<file path="src/rtl/apb_pkg.sv">
// apb_pkg: address map, FSM states, counter width and error decode shared by apb_slave_regs
package apb_pkg;
    localparam logic [7:0] ADDR_DATA_OUT = 8'h00;
    localparam logic [7:0] ADDR_DATA_IN  = 8'h04;
    localparam logic [7:0] ADDR_CTRL     = 8'h08;
    localparam logic [7:0] ADDR_STATUS   = 8'h0C;
    localparam int CNT_W = 16;
    typedef enum logic [1:0] {IDLE, WAIT, RESP} state_t;
    // Misaligned, out of range, or a write to a read-only word
    function automatic logic is_err(input logic [7:0] a, input logic wr, input int nregs);
        return (a[1:0] != 2'b00) || (int'(a[7:2]) >= nregs) ||
               (wr && (a == ADDR_DATA_IN || a == ADDR_STATUS));
    endfunction
endpackage

</file>
<file path="src/rtl/sat_counter16.sv">
// sat_counter16: counter that sticks at all-ones, with synchronous clear
module sat_counter16
    import apb_pkg::*;
(
    input  logic             clk,
    input  logic             rstn,
    input  logic             inc,
    input  logic             clr,
    output logic [CNT_W-1:0] count
);
    // Count up on inc, hold once full, clr takes priority
    always_ff @(posedge clk or negedge rstn)
        if (!rstn) count <= '0;
        else if (clr) count <= '0;
        else if (inc && count != '1) count <= count + CNT_W'(1);
endmodule

</file>
<file path="src/rtl/apb_slave_regs.sv">
// apb_slave_regs: APB3 completer with a small register bank, wait states and error counters
module apb_slave_regs
    import apb_pkg::*;
#(
    parameter int NREGS       = 8,
    parameter int WAIT_CYCLES = 1
)(
    input  logic        clk,
    input  logic        rstn,
    input  logic [7:0]  PADDR,
    input  logic        PSEL,
    input  logic        PENABLE,
    input  logic        PWRITE,
    input  logic [31:0] PWDATA,
    output logic [31:0] PRDATA,
    output logic        PREADY,
    output logic        PSLVERR,
    input  logic [31:0] data_in,
    output logic [31:0] data_out,
    output logic        wr_pulse
);
    localparam int AW = $clog2(NREGS);
    state_t            state, state_nx;
    logic [7:0]        addr_q, cur_addr, cnt, cnt_nx;
    logic              wr_q, cur_wr, cur_err, setup, enter_resp, complete, wr_ok;
    logic [31:0]       rd_val;
    logic [31:0]       regs [NREGS];
    logic [CNT_W-1:0]  wr_cnt, err_cnt;

    // Decode against the live bus in IDLE, the captured setup afterwards; next-state logic
    always_comb begin
        cur_addr = (state == IDLE) ? PADDR : addr_q;
        cur_wr = (state == IDLE) ? PWRITE : wr_q;
        cur_err = is_err(cur_addr, cur_wr, NREGS);
        setup = (state == IDLE) && PSEL && !PENABLE;
        state_nx = state;
        cnt_nx = cnt;
        case (state)
            IDLE: if (setup) begin
                state_nx = (WAIT_CYCLES == 0) ? RESP : WAIT;
                cnt_nx = 8'(WAIT_CYCLES);
            end
            WAIT: if (!PSEL) state_nx = IDLE;
                  else if (cnt == 8'd1) state_nx = RESP;
                  else cnt_nx = cnt - 8'd1;
            default: state_nx = IDLE;
        endcase
        enter_resp = (state_nx == RESP) && (state != RESP);
        complete = (state == RESP) && PSEL && PENABLE;
        wr_ok = complete && wr_q && !cur_err;
        rd_val = (cur_err || cur_wr) ? 32'h0 :
                 (cur_addr == ADDR_DATA_IN) ? data_in :
                 (cur_addr == ADDR_STATUS) ? {err_cnt, wr_cnt} : regs[cur_addr[AW+1:2]];
    end

    // State, wait counter and setup-phase capture
    always_ff @(posedge clk or negedge rstn)
        if (!rstn) begin
            state <= IDLE;
            cnt <= '0;
            addr_q <= '0;
            wr_q <= 1'b0;
        end else begin
            state <= state_nx;
            cnt <= cnt_nx;
            if (setup) begin
                addr_q <= PADDR;
                wr_q <= PWRITE;
            end
        end

    assign PREADY = (state == RESP);

    // Response is loaded on entry to RESP and cleared on the cycle after
    always_ff @(posedge clk or negedge rstn)
        if (!rstn) begin
            PRDATA <= '0;
            PSLVERR <= 1'b0;
        end else begin
            PRDATA <= enter_resp ? rd_val : 32'h0;
            PSLVERR <= enter_resp && cur_err;
        end

    // Register bank commit at the completing edge; CTRL keeps only irq_en
    always_ff @(posedge clk or negedge rstn)
        if (!rstn) begin
            for (int i = 0; i < NREGS; i++) regs[i] <= '0;
            wr_pulse <= 1'b0;
        end else begin
            if (wr_ok) regs[addr_q[AW+1:2]] <= (addr_q == ADDR_CTRL) ? {31'b0, PWDATA[0]} : PWDATA;
            wr_pulse <= wr_ok && (addr_q == ADDR_DATA_OUT) && regs[2][0];
        end

    assign data_out = regs[0];

    sat_counter16 u_wr_cnt (.clk(clk), .rstn(rstn), .inc(wr_ok), .clr(1'b0), .count(wr_cnt));
    sat_counter16 u_err_cnt (.clk(clk), .rstn(rstn), .inc(complete && cur_err), .clr(1'b0), .count(err_cnt));
endmodule

</file>
<file path="config.mk">
export PLATFORM = asap7
export DESIGN_NAME = apb_slave_regs
export DESIGN_NICKNAME = d
export VERILOG_FILES = /design/src/rtl/apb_pkg.sv /design/src/rtl/sat_counter16.sv /design/src/rtl/apb_slave_regs.sv
export SDC_FILE = /design/constraint.sdc
export NUM_CORES = 1
export LEC_CHECK = 0
export ABC_CLOCK_PERIOD_IN_PS = 1050
export BUFFER_PORTS_ARGS = -buffer_cell BUFx2_ASAP7_75t_R
export CORE_ASPECT_RATIO = 2
export CORE_MARGIN = 0.5
export CORE_UTILIZATION = 35
export CORNER = WC
export DETAILED_ROUTE_END_ITERATION = 8
export PLACE_DENSITY = 0.52
export SYNTH_ARGS = -nofsm -noshare
export SYNTH_HDL_FRONTEND = slang
export SYNTH_HIERARCHICAL = 1
export SYNTH_MINIMUM_KEEP_SIZE = 0
export SYNTH_SLANG_ARGS = --single-unit
export TNS_END_PERCENT = 20
</file>
<file path="constraint.sdc">
# times in ps, capacitances in fF
create_clock -name clk -period 1050 [get_ports clk]
set_clock_uncertainty 10 [all_clocks]
set_input_delay 105 -clock clk [delete_from_list [all_inputs] [get_ports clk]]
set_output_delay 105 -clock clk [all_outputs]
set_load 10 [all_outputs]
</file>
==> flow_summary.yaml, run 1 <==
status:
  run_status: "completed"
placed_design:
  dp_cells: 2080
  dpl_worst_slack_ps: 265.5
  numPortBuffers: 143
  gp_congestion: 0.5634
  dp_hpwl_mm: 4.310
flow_run:
  maxCapViolCount: 0
clock_tree:
  ctsLongestPathBuffers: 3
  cts_tree: "built"
  numCtsBuffers: 17
  cts.reportedPaths.clkPinSlew_ps: 23
  clkLatencyLatePin_ps: 127
  clock_sinks: 277
  cts-root-buf: "BUFx8"
  cts.repair.resized: 0
  htree_levels: 1
critical_path:
  end_kind: "flip-flop"
  cpPeakStageDelay_ps: 140
  r2r-end: "u_wr_cnt/count[10]"
  regToRegSetupSlack_ps: 247
  worstSetupPathType: "flip-flop to flip-flop"
  rr_startpoint: "state[1]"
  worstPathMaxFanout: 18
  cp-start-kind: "flip-flop"
  reg2regPathDepth: 9
  timing.critical_path.mode_cell: "OR3x1"
  cp.arrival_ps: 878
  crit_chain: "NAND2x1 -> OR3x1 -> AO221x2 -> AND3x1 -> INVx1 -> OR3x1 -> OR3x1 -> OR2x2 -> AOI211x1"
  crit_slowest_cell: "DFFASRHQNx1"
  required_ps: 1126
timing:
  fmax_ghz: 1.246
  finalMaxSlewViolations: 0
  rsz0062_at_grt: "false"
  setup_viol: 0
  finalCritPeriodShare_pct: 76.45
  period_needed_ps: 802.7
  setup_ws_ps: 247.3
  tightest_slew_ps: 293.1
  hold_violations: 0
  fin_setup_tns_ps: 0
  max_slew_margin_pct: 8.416
route:
  drtPass1Iterations: 4
  wl_per_cell_um: 2.952
  route.detailed.drc: 0
  viasPerCell: 7.798
  vias: 16490
  postRouteAntennaNets: 0
  wl_mm: 6.243
  drtIter0Drc: 344
logic_synthesis:
  synth_top_area_share_pct: 46.22
  netlist_area_um2: 227.2
  synth_top_area_cell: "DFFASRHQNx1"
  syn_inst: 1531
  ys_ff_latch: 277
  seq_area_frac_synth_pct: 46.22
  synth.distinct_cells: 43
  synthTopCellsByArea: "DFFASRHQNx1, AOI21x1, AND4x1, AND3x1, AO21x1"
  synthArstFlopShare_pct: 100.0
  syn-mean-instance-area_um2: 0.1484
  ys.flop_type: "DFFASRHQNx1"
  ys_warn_count: 34
die:
  ios: 144
  std_cell_rows: 133
  die-area_um2: 704.1
  core_um2: 643.8
  die_x_um: 19.02
  dieHeight_um: 37.03
  initial_utilization_pct: 35.29
layout:
  final_util_pct: 39.21
  final_cells: 2115
  area_growth_syn_to_layout_pct: 11.11
  final_cell_mix: "DFFASRHQNx1, TIEHIx1, AOI21x1"
  nNetsFinal: 1915
  num_antenna_cells: 0
  drive_above_1_share_pct: 17.85
power:
  leakage_nw: 2509
  power.density_nw_per_um2: 2666
  max-vdd-ir-drop_mv: 1.179
global_route:
  track_usage_pct: 10.50
  grt_overflow: 0
  grt_pass1_vias: 14040
  grt_max_degree: 71
  grt_pass1_wl_mm: 9.047
hold_path:
  hp-class: "primary input to async pin"
==> cells by family (layout without fill, tap and decap cells) <==
family	Yosys count	in the layout	share of synthesized area, %
and+or+nand+nor	521	521	22.04
AOI/OAI and AO/OA	428	428	22.17
buffers and inverters	296	335	9.132
DFF	277	277	46.22
xor gates and xnor gates	5	5	0.3658
other	4	283	0.07701
==> metrics by stage <==
step	power (W)	cell area (um^2)	hold WS, ps
5_1_grt	0.0006939	252.5	0.7369
6_report	0.0006732	252.5	6.080
3_5_place_dp	0.0004899	245.5	72.82
3_3_place_gp	0.0004907	245.5	72.02
2_1_floorplan	0.0004491	239.4	66.75
4_1_cts	0.0006737	252.5	1.083
==> synthesized netlist by cell type (3+ instances only) <==
cell type	number
DFFASRHQNx1	277
AOI21x1	181
AND4x1	177
BUFx2	124
INVx1	121
AND3x1	118
AO21x1	114
NAND2x1	57
NOR2x1	46
AND2x2	39
BUFx3	35
OA22x2	32
OAI21x1	30
OR3x1	27
AO221x1	21
AOI221x1	21
OR4x1	19
OR2x2	15
AOI22x1	11
BUFx12f	9
OA21x2	9
BUFx6f	6
AND5x1	5
OA211x2	4
NAND3x1	3
NAND3x2	3
TIEHIx1	3
XNOR2x2	3
==> worst max-delay path by stage <==
stage / cells past startpoint / endpoint / slack [ps] / startpoint
final: 9 / u_wr_cnt/count[10] / 247 / state[1]
after global routing: 9 / u_wr_cnt/count[10] / 232 / state[1]
after CTS: 9 / u_wr_cnt/count[13] / 262 / state[1]
after detailed placement: 9 / u_wr_cnt/count[10] / 265 / state[1]
after global placement: 9 / u_wr_cnt/count[13] / 274 / state[1]
after floorplan: 14 / u_wr_cnt/count[3] / 373 / state[0]
==> flip-flops by register name, indices dropped and copies added (netlist names), 2 cells and up <==
signal,cells
cnt,8
data_out,32
addr_q,8
state,2
u_err_cnt/count,16
regs,160
PRDATA,32
u_wr_cnt/count,16
==> where the power goes <==
group	internal, W	switching [W]	leakage (nW)
Clock	0.0000957	0.0000891	138
Combinational	0.0000807	0.000183	1620
Sequential	0.000208	0.0000141	748
Total	0.000385	0.000286	2510
==> critical path, delay by kind of cell (launching register included) <==
family,cells,cell delay [ps]
compound gates,2,144
buf+inv,1,35
flops,1,140
simple gates,6,422
==> layout make-up <==
cell class                      instances  area [um^2]
Clock buffer                           23        5.992
Sequential cell                       277        105.0
Inverter                              121        5.293
Clock inverter                          7       0.6269
Tie cell                              283        12.38
Multi-Input combinational cell        954        101.3
Fill cell                            3302        391.3
Tap cell                              266        7.757
Timing Repair Buffer                  184        14.11
==> per-layer routing <==
metal | track usage, % | part of all wire (%) | vias to the layer above | wire (um)
M6 | 0 | 0 | 0 | 0
M4 | 1.443 | 7.4 | 53 | 464
M1 | - | - | 5765 | -
M3 | 21.51 | 50 | 913 | 3111
M5 | 1.307 | 1.2 | 0 | 78
M2 | 27.01 | 41 | 9761 | 2588
M7 | 0 | 0 | - | 0
==> repair_timing <==
| item | 4_1_cts | 5_1_grt |
|---|---|---|
| hold buffers | 5 | 0 |
| hold endpoints to repair | 61 | 0 |
| setup buffers | 0 | 0 |
Power figures use the tool's default switching activity.
==> inputs of run 2 (changes only) <==
--- a/config.mk
+++ b/config.mk
@@ -5,14 +5,14 @@
 export SDC_FILE = /design/constraint.sdc
 export NUM_CORES = 1
 export LEC_CHECK = 0
-export ABC_CLOCK_PERIOD_IN_PS = 1050
+export ABC_CLOCK_PERIOD_IN_PS = 710
 export BUFFER_PORTS_ARGS = -buffer_cell BUFx2_ASAP7_75t_R
 export CORE_ASPECT_RATIO = 2
 export CORE_MARGIN = 0.5
 export CORE_UTILIZATION = 35
 export CORNER = WC
 export DETAILED_ROUTE_END_ITERATION = 8
-export PLACE_DENSITY = 0.52
+export PLACE_DENSITY = 0.54
 export SYNTH_ARGS = -nofsm -noshare
 export SYNTH_HDL_FRONTEND = slang
 export SYNTH_HIERARCHICAL = 1
==> constraint.sdc (replaced) <==
# times in ps, capacitances in fF
create_clock -name clk -period 710 [get_ports clk]
set_clock_uncertainty 10 [all_clocks]
set_input_delay 71 -clock clk [delete_from_list [all_inputs] [get_ports clk]]
set_output_delay 71 -clock clk [all_outputs]
set_load 10 [all_outputs]
==> run 2 against run 1 <==
- clock power is 41% higher
- sequential share of layout area is 0.69 points lower
- largest power group unchanged
- highest routed layer unchanged
- maximum frequency rose by 16%
- count of clock-buffer cells in the layout up 1
- routed wire length shrank 1.2%
- critical path type unchanged
- critical endpoint is now regs[45]
- die area did not move
- flip-flop and latch count stayed put
- combinational power increased by 51%
==> flow_summary.yaml, run 2 (synthesis results as in run 1) <==
layout:
  final_cell_mix: "DFFASRHQNx1, TIEHIx1, BUFx2"
  final_util_pct: 39.88
  ff_latch_area_um2: 105.0
  area_growth_syn_to_layout_pct: 13.00
  drive_above_1_share_pct: 20.18
  final_cells: 2169
  multi_input_area_um2: 101.3
  largest_register: "regs"
  largest_register_ffs: 160
  num_antenna_cells: 0
  fillCellCount: 3280
  nNetsFinal: 1972
critical_path:
  end_kind: "flip-flop"
  crit_buf_inv: 4
  crit_chain: "NAND2x1 -> BUFx2 -> NAND2x1 -> NAND2x1 -> BUFx5 -> BUFx6f -> NAND3x2 -> BUFx2 -> AOI21x1"
  timing.critical_path.mode_cell: "NAND2x1"
  required_ps: 782
  path_delay_family: "buffers and inverters"
  cpPeakStageDelay_ps: 98
  worstSetupPathType: "flip-flop to flip-flop"
  crit_slowest_cell: "DFFASRHQNx1"
  cp-start-kind: "flip-flop"
  cp.arrival_ps: 766
  worstPathMaxFanout: 70
route:
  postRouteAntennaNets: 0
  vias: 16850
  drtIter0Drc: 485
  drtPass1Iterations: 4
  wl_per_cell_um: 2.845
  route.detailed.drc: 0
  viasPerCell: 7.769
  wl_m4_um: 516
  wl_mm: 6.171
  wl_m2_mm: 2.480
  wl_m3_mm: 3.104
power:
  leakage_nw: 2588
  pwr-share-clk_pct: 26.4
  p_int_w: 0.0005688
  p_switching_w: 0.0004144
  power.density_nw_per_um2: 3840
  power_w: 0.0009859
  sequentialPowerShare_pct: 33.1
  sw_frac_of_total_pct: 42.04
  max-vdd-ir-drop_mv: 2.419
  combinationalPowerShare_pct: 40.5
global_route:
  grt_pass1_wl_mm: 8.935
  grt_max_degree: 86
  grt_pass1_vias: 14090
  grt_overflow: 0
  track_usage_pct: 10.31
timing:
  rsz0062_at_grt: "false"
  tightest_slew_ps: 256.4
  hold_violations: 0
  fin_setup_tns_ps: 0
  finalMaxSlewViolations: 0
  fmax_ghz: 1.441
  finalCritPeriodShare_pct: 97.75
  period_needed_ps: 694.0
  setup_viol: 0
  max_slew_margin_pct: 19.87
status:
  run_status: "completed"
clock_tree:
  ctsLongestPathBuffers: 3
  cts_tree: "built"
  cts.reportedPaths.clkPinSlew_ps: 23
  htree_levels: 1
  cts-root-buf: "BUFx8"
  clkLatencyLatePin_ps: 124
  numCtsBuffers: 16
  clock_sinks: 277
hold_path:
  hp-class: "primary input to flip-flop"
placed_design:
  gp_congestion: 0.5464
  dp_hpwl_mm: 4.318
  numPortBuffers: 143
  dp_cells: 2095
flow_run:
  maxCapViolCount: 0
die:
  die-area_um2: 704.1
  std_cell_rows: 133
  dieHeight_um: 37.03
  initial_utilization_pct: 35.29
  ios: 144
  core_um2: 643.8
  die_x_um: 19.02
==> run 2: final cells by class <==
class                           count  area share, %
Sequential cell                   277          40.90
Clock inverter                      2        0.07383
Timing Repair Buffer              242          7.372
Clock buffer                       24          2.294
Tie cell                          283          4.822
Multi-Input combinational cell    954          39.45
Tap cell                          266          3.021
Inverter                          121          2.062
==> run 2: path summary, 6_finish.rpt <==
kind	from	end	slack (ps)	depth (start not counted)
setup / recovery	state[1]	regs[45]	16	9
hold / removal	data_in[12]	PRDATA[12]	6	4
setup reg to reg	state[1]	regs[45]	16	9
hold reg to reg	regs[99]	regs[99]	72	1
max in group asynchronous	rstn	regs[67]	553	4
min in group asynchronous	rstn	u_err_cnt/count[2]	22	4
==> run 2: what timing repair did <==
action	4_1_cts	5_1_grt
setup buffers	0	0
hold buffers	47	1
endpoints found under the hold margin	102	1
endpoints found under the setup margin	0	0
==> run 2: worst reg2reg max path: cells and delay by family, from the launching register on <==
kind / cells / stage delay, ps
AOI/OAI and AO/OA: 1 / 37
buffers and inverters: 4 / 323
DFF: 1 / 98
and+or+nand+nor: 4 / 187
==> run 2: stage by stage <==
stage	area, um^2	setup slack (ps)	hold WS (ps)
global placement	247.0	60.37	72.13
CTS	256.7	42.74	0.6233
detailed placement	247.0	51.55	72.75
floorplan	239.4	33.09	32.75
finish	256.7	15.99	6.363
global route	256.7	5.788	1.049
==> run 2: power by group through the flow <==
stage | combinational [W] | clock [W] | sequential, W
floorplan | 0.000335 | 0 | 0.000328
detailed placement | 0.000392 | 0 | 0.000333
CTS | 0.000397 | 0.000264 | 0.000326
global placement | 0.000393 | 0 | 0.000333
finish | 0.000400 | 0.000260 | 0.000326
global route | 0.000416 | 0.000273 | 0.000327
==> run 2: metal layers <==
layer | vias to the layer above | track usage, % | share of wire, %
M1 | 5876 | - | -
M6 | 0 | 0 | 0
M4 | 45 | 1.814 | 8.4
M3 | 1021 | 21.48 | 50
M7 | - | 0 | 0
M2 | 9908 | 25.80 | 40
M5 | 0 | 1.181 | 1.1
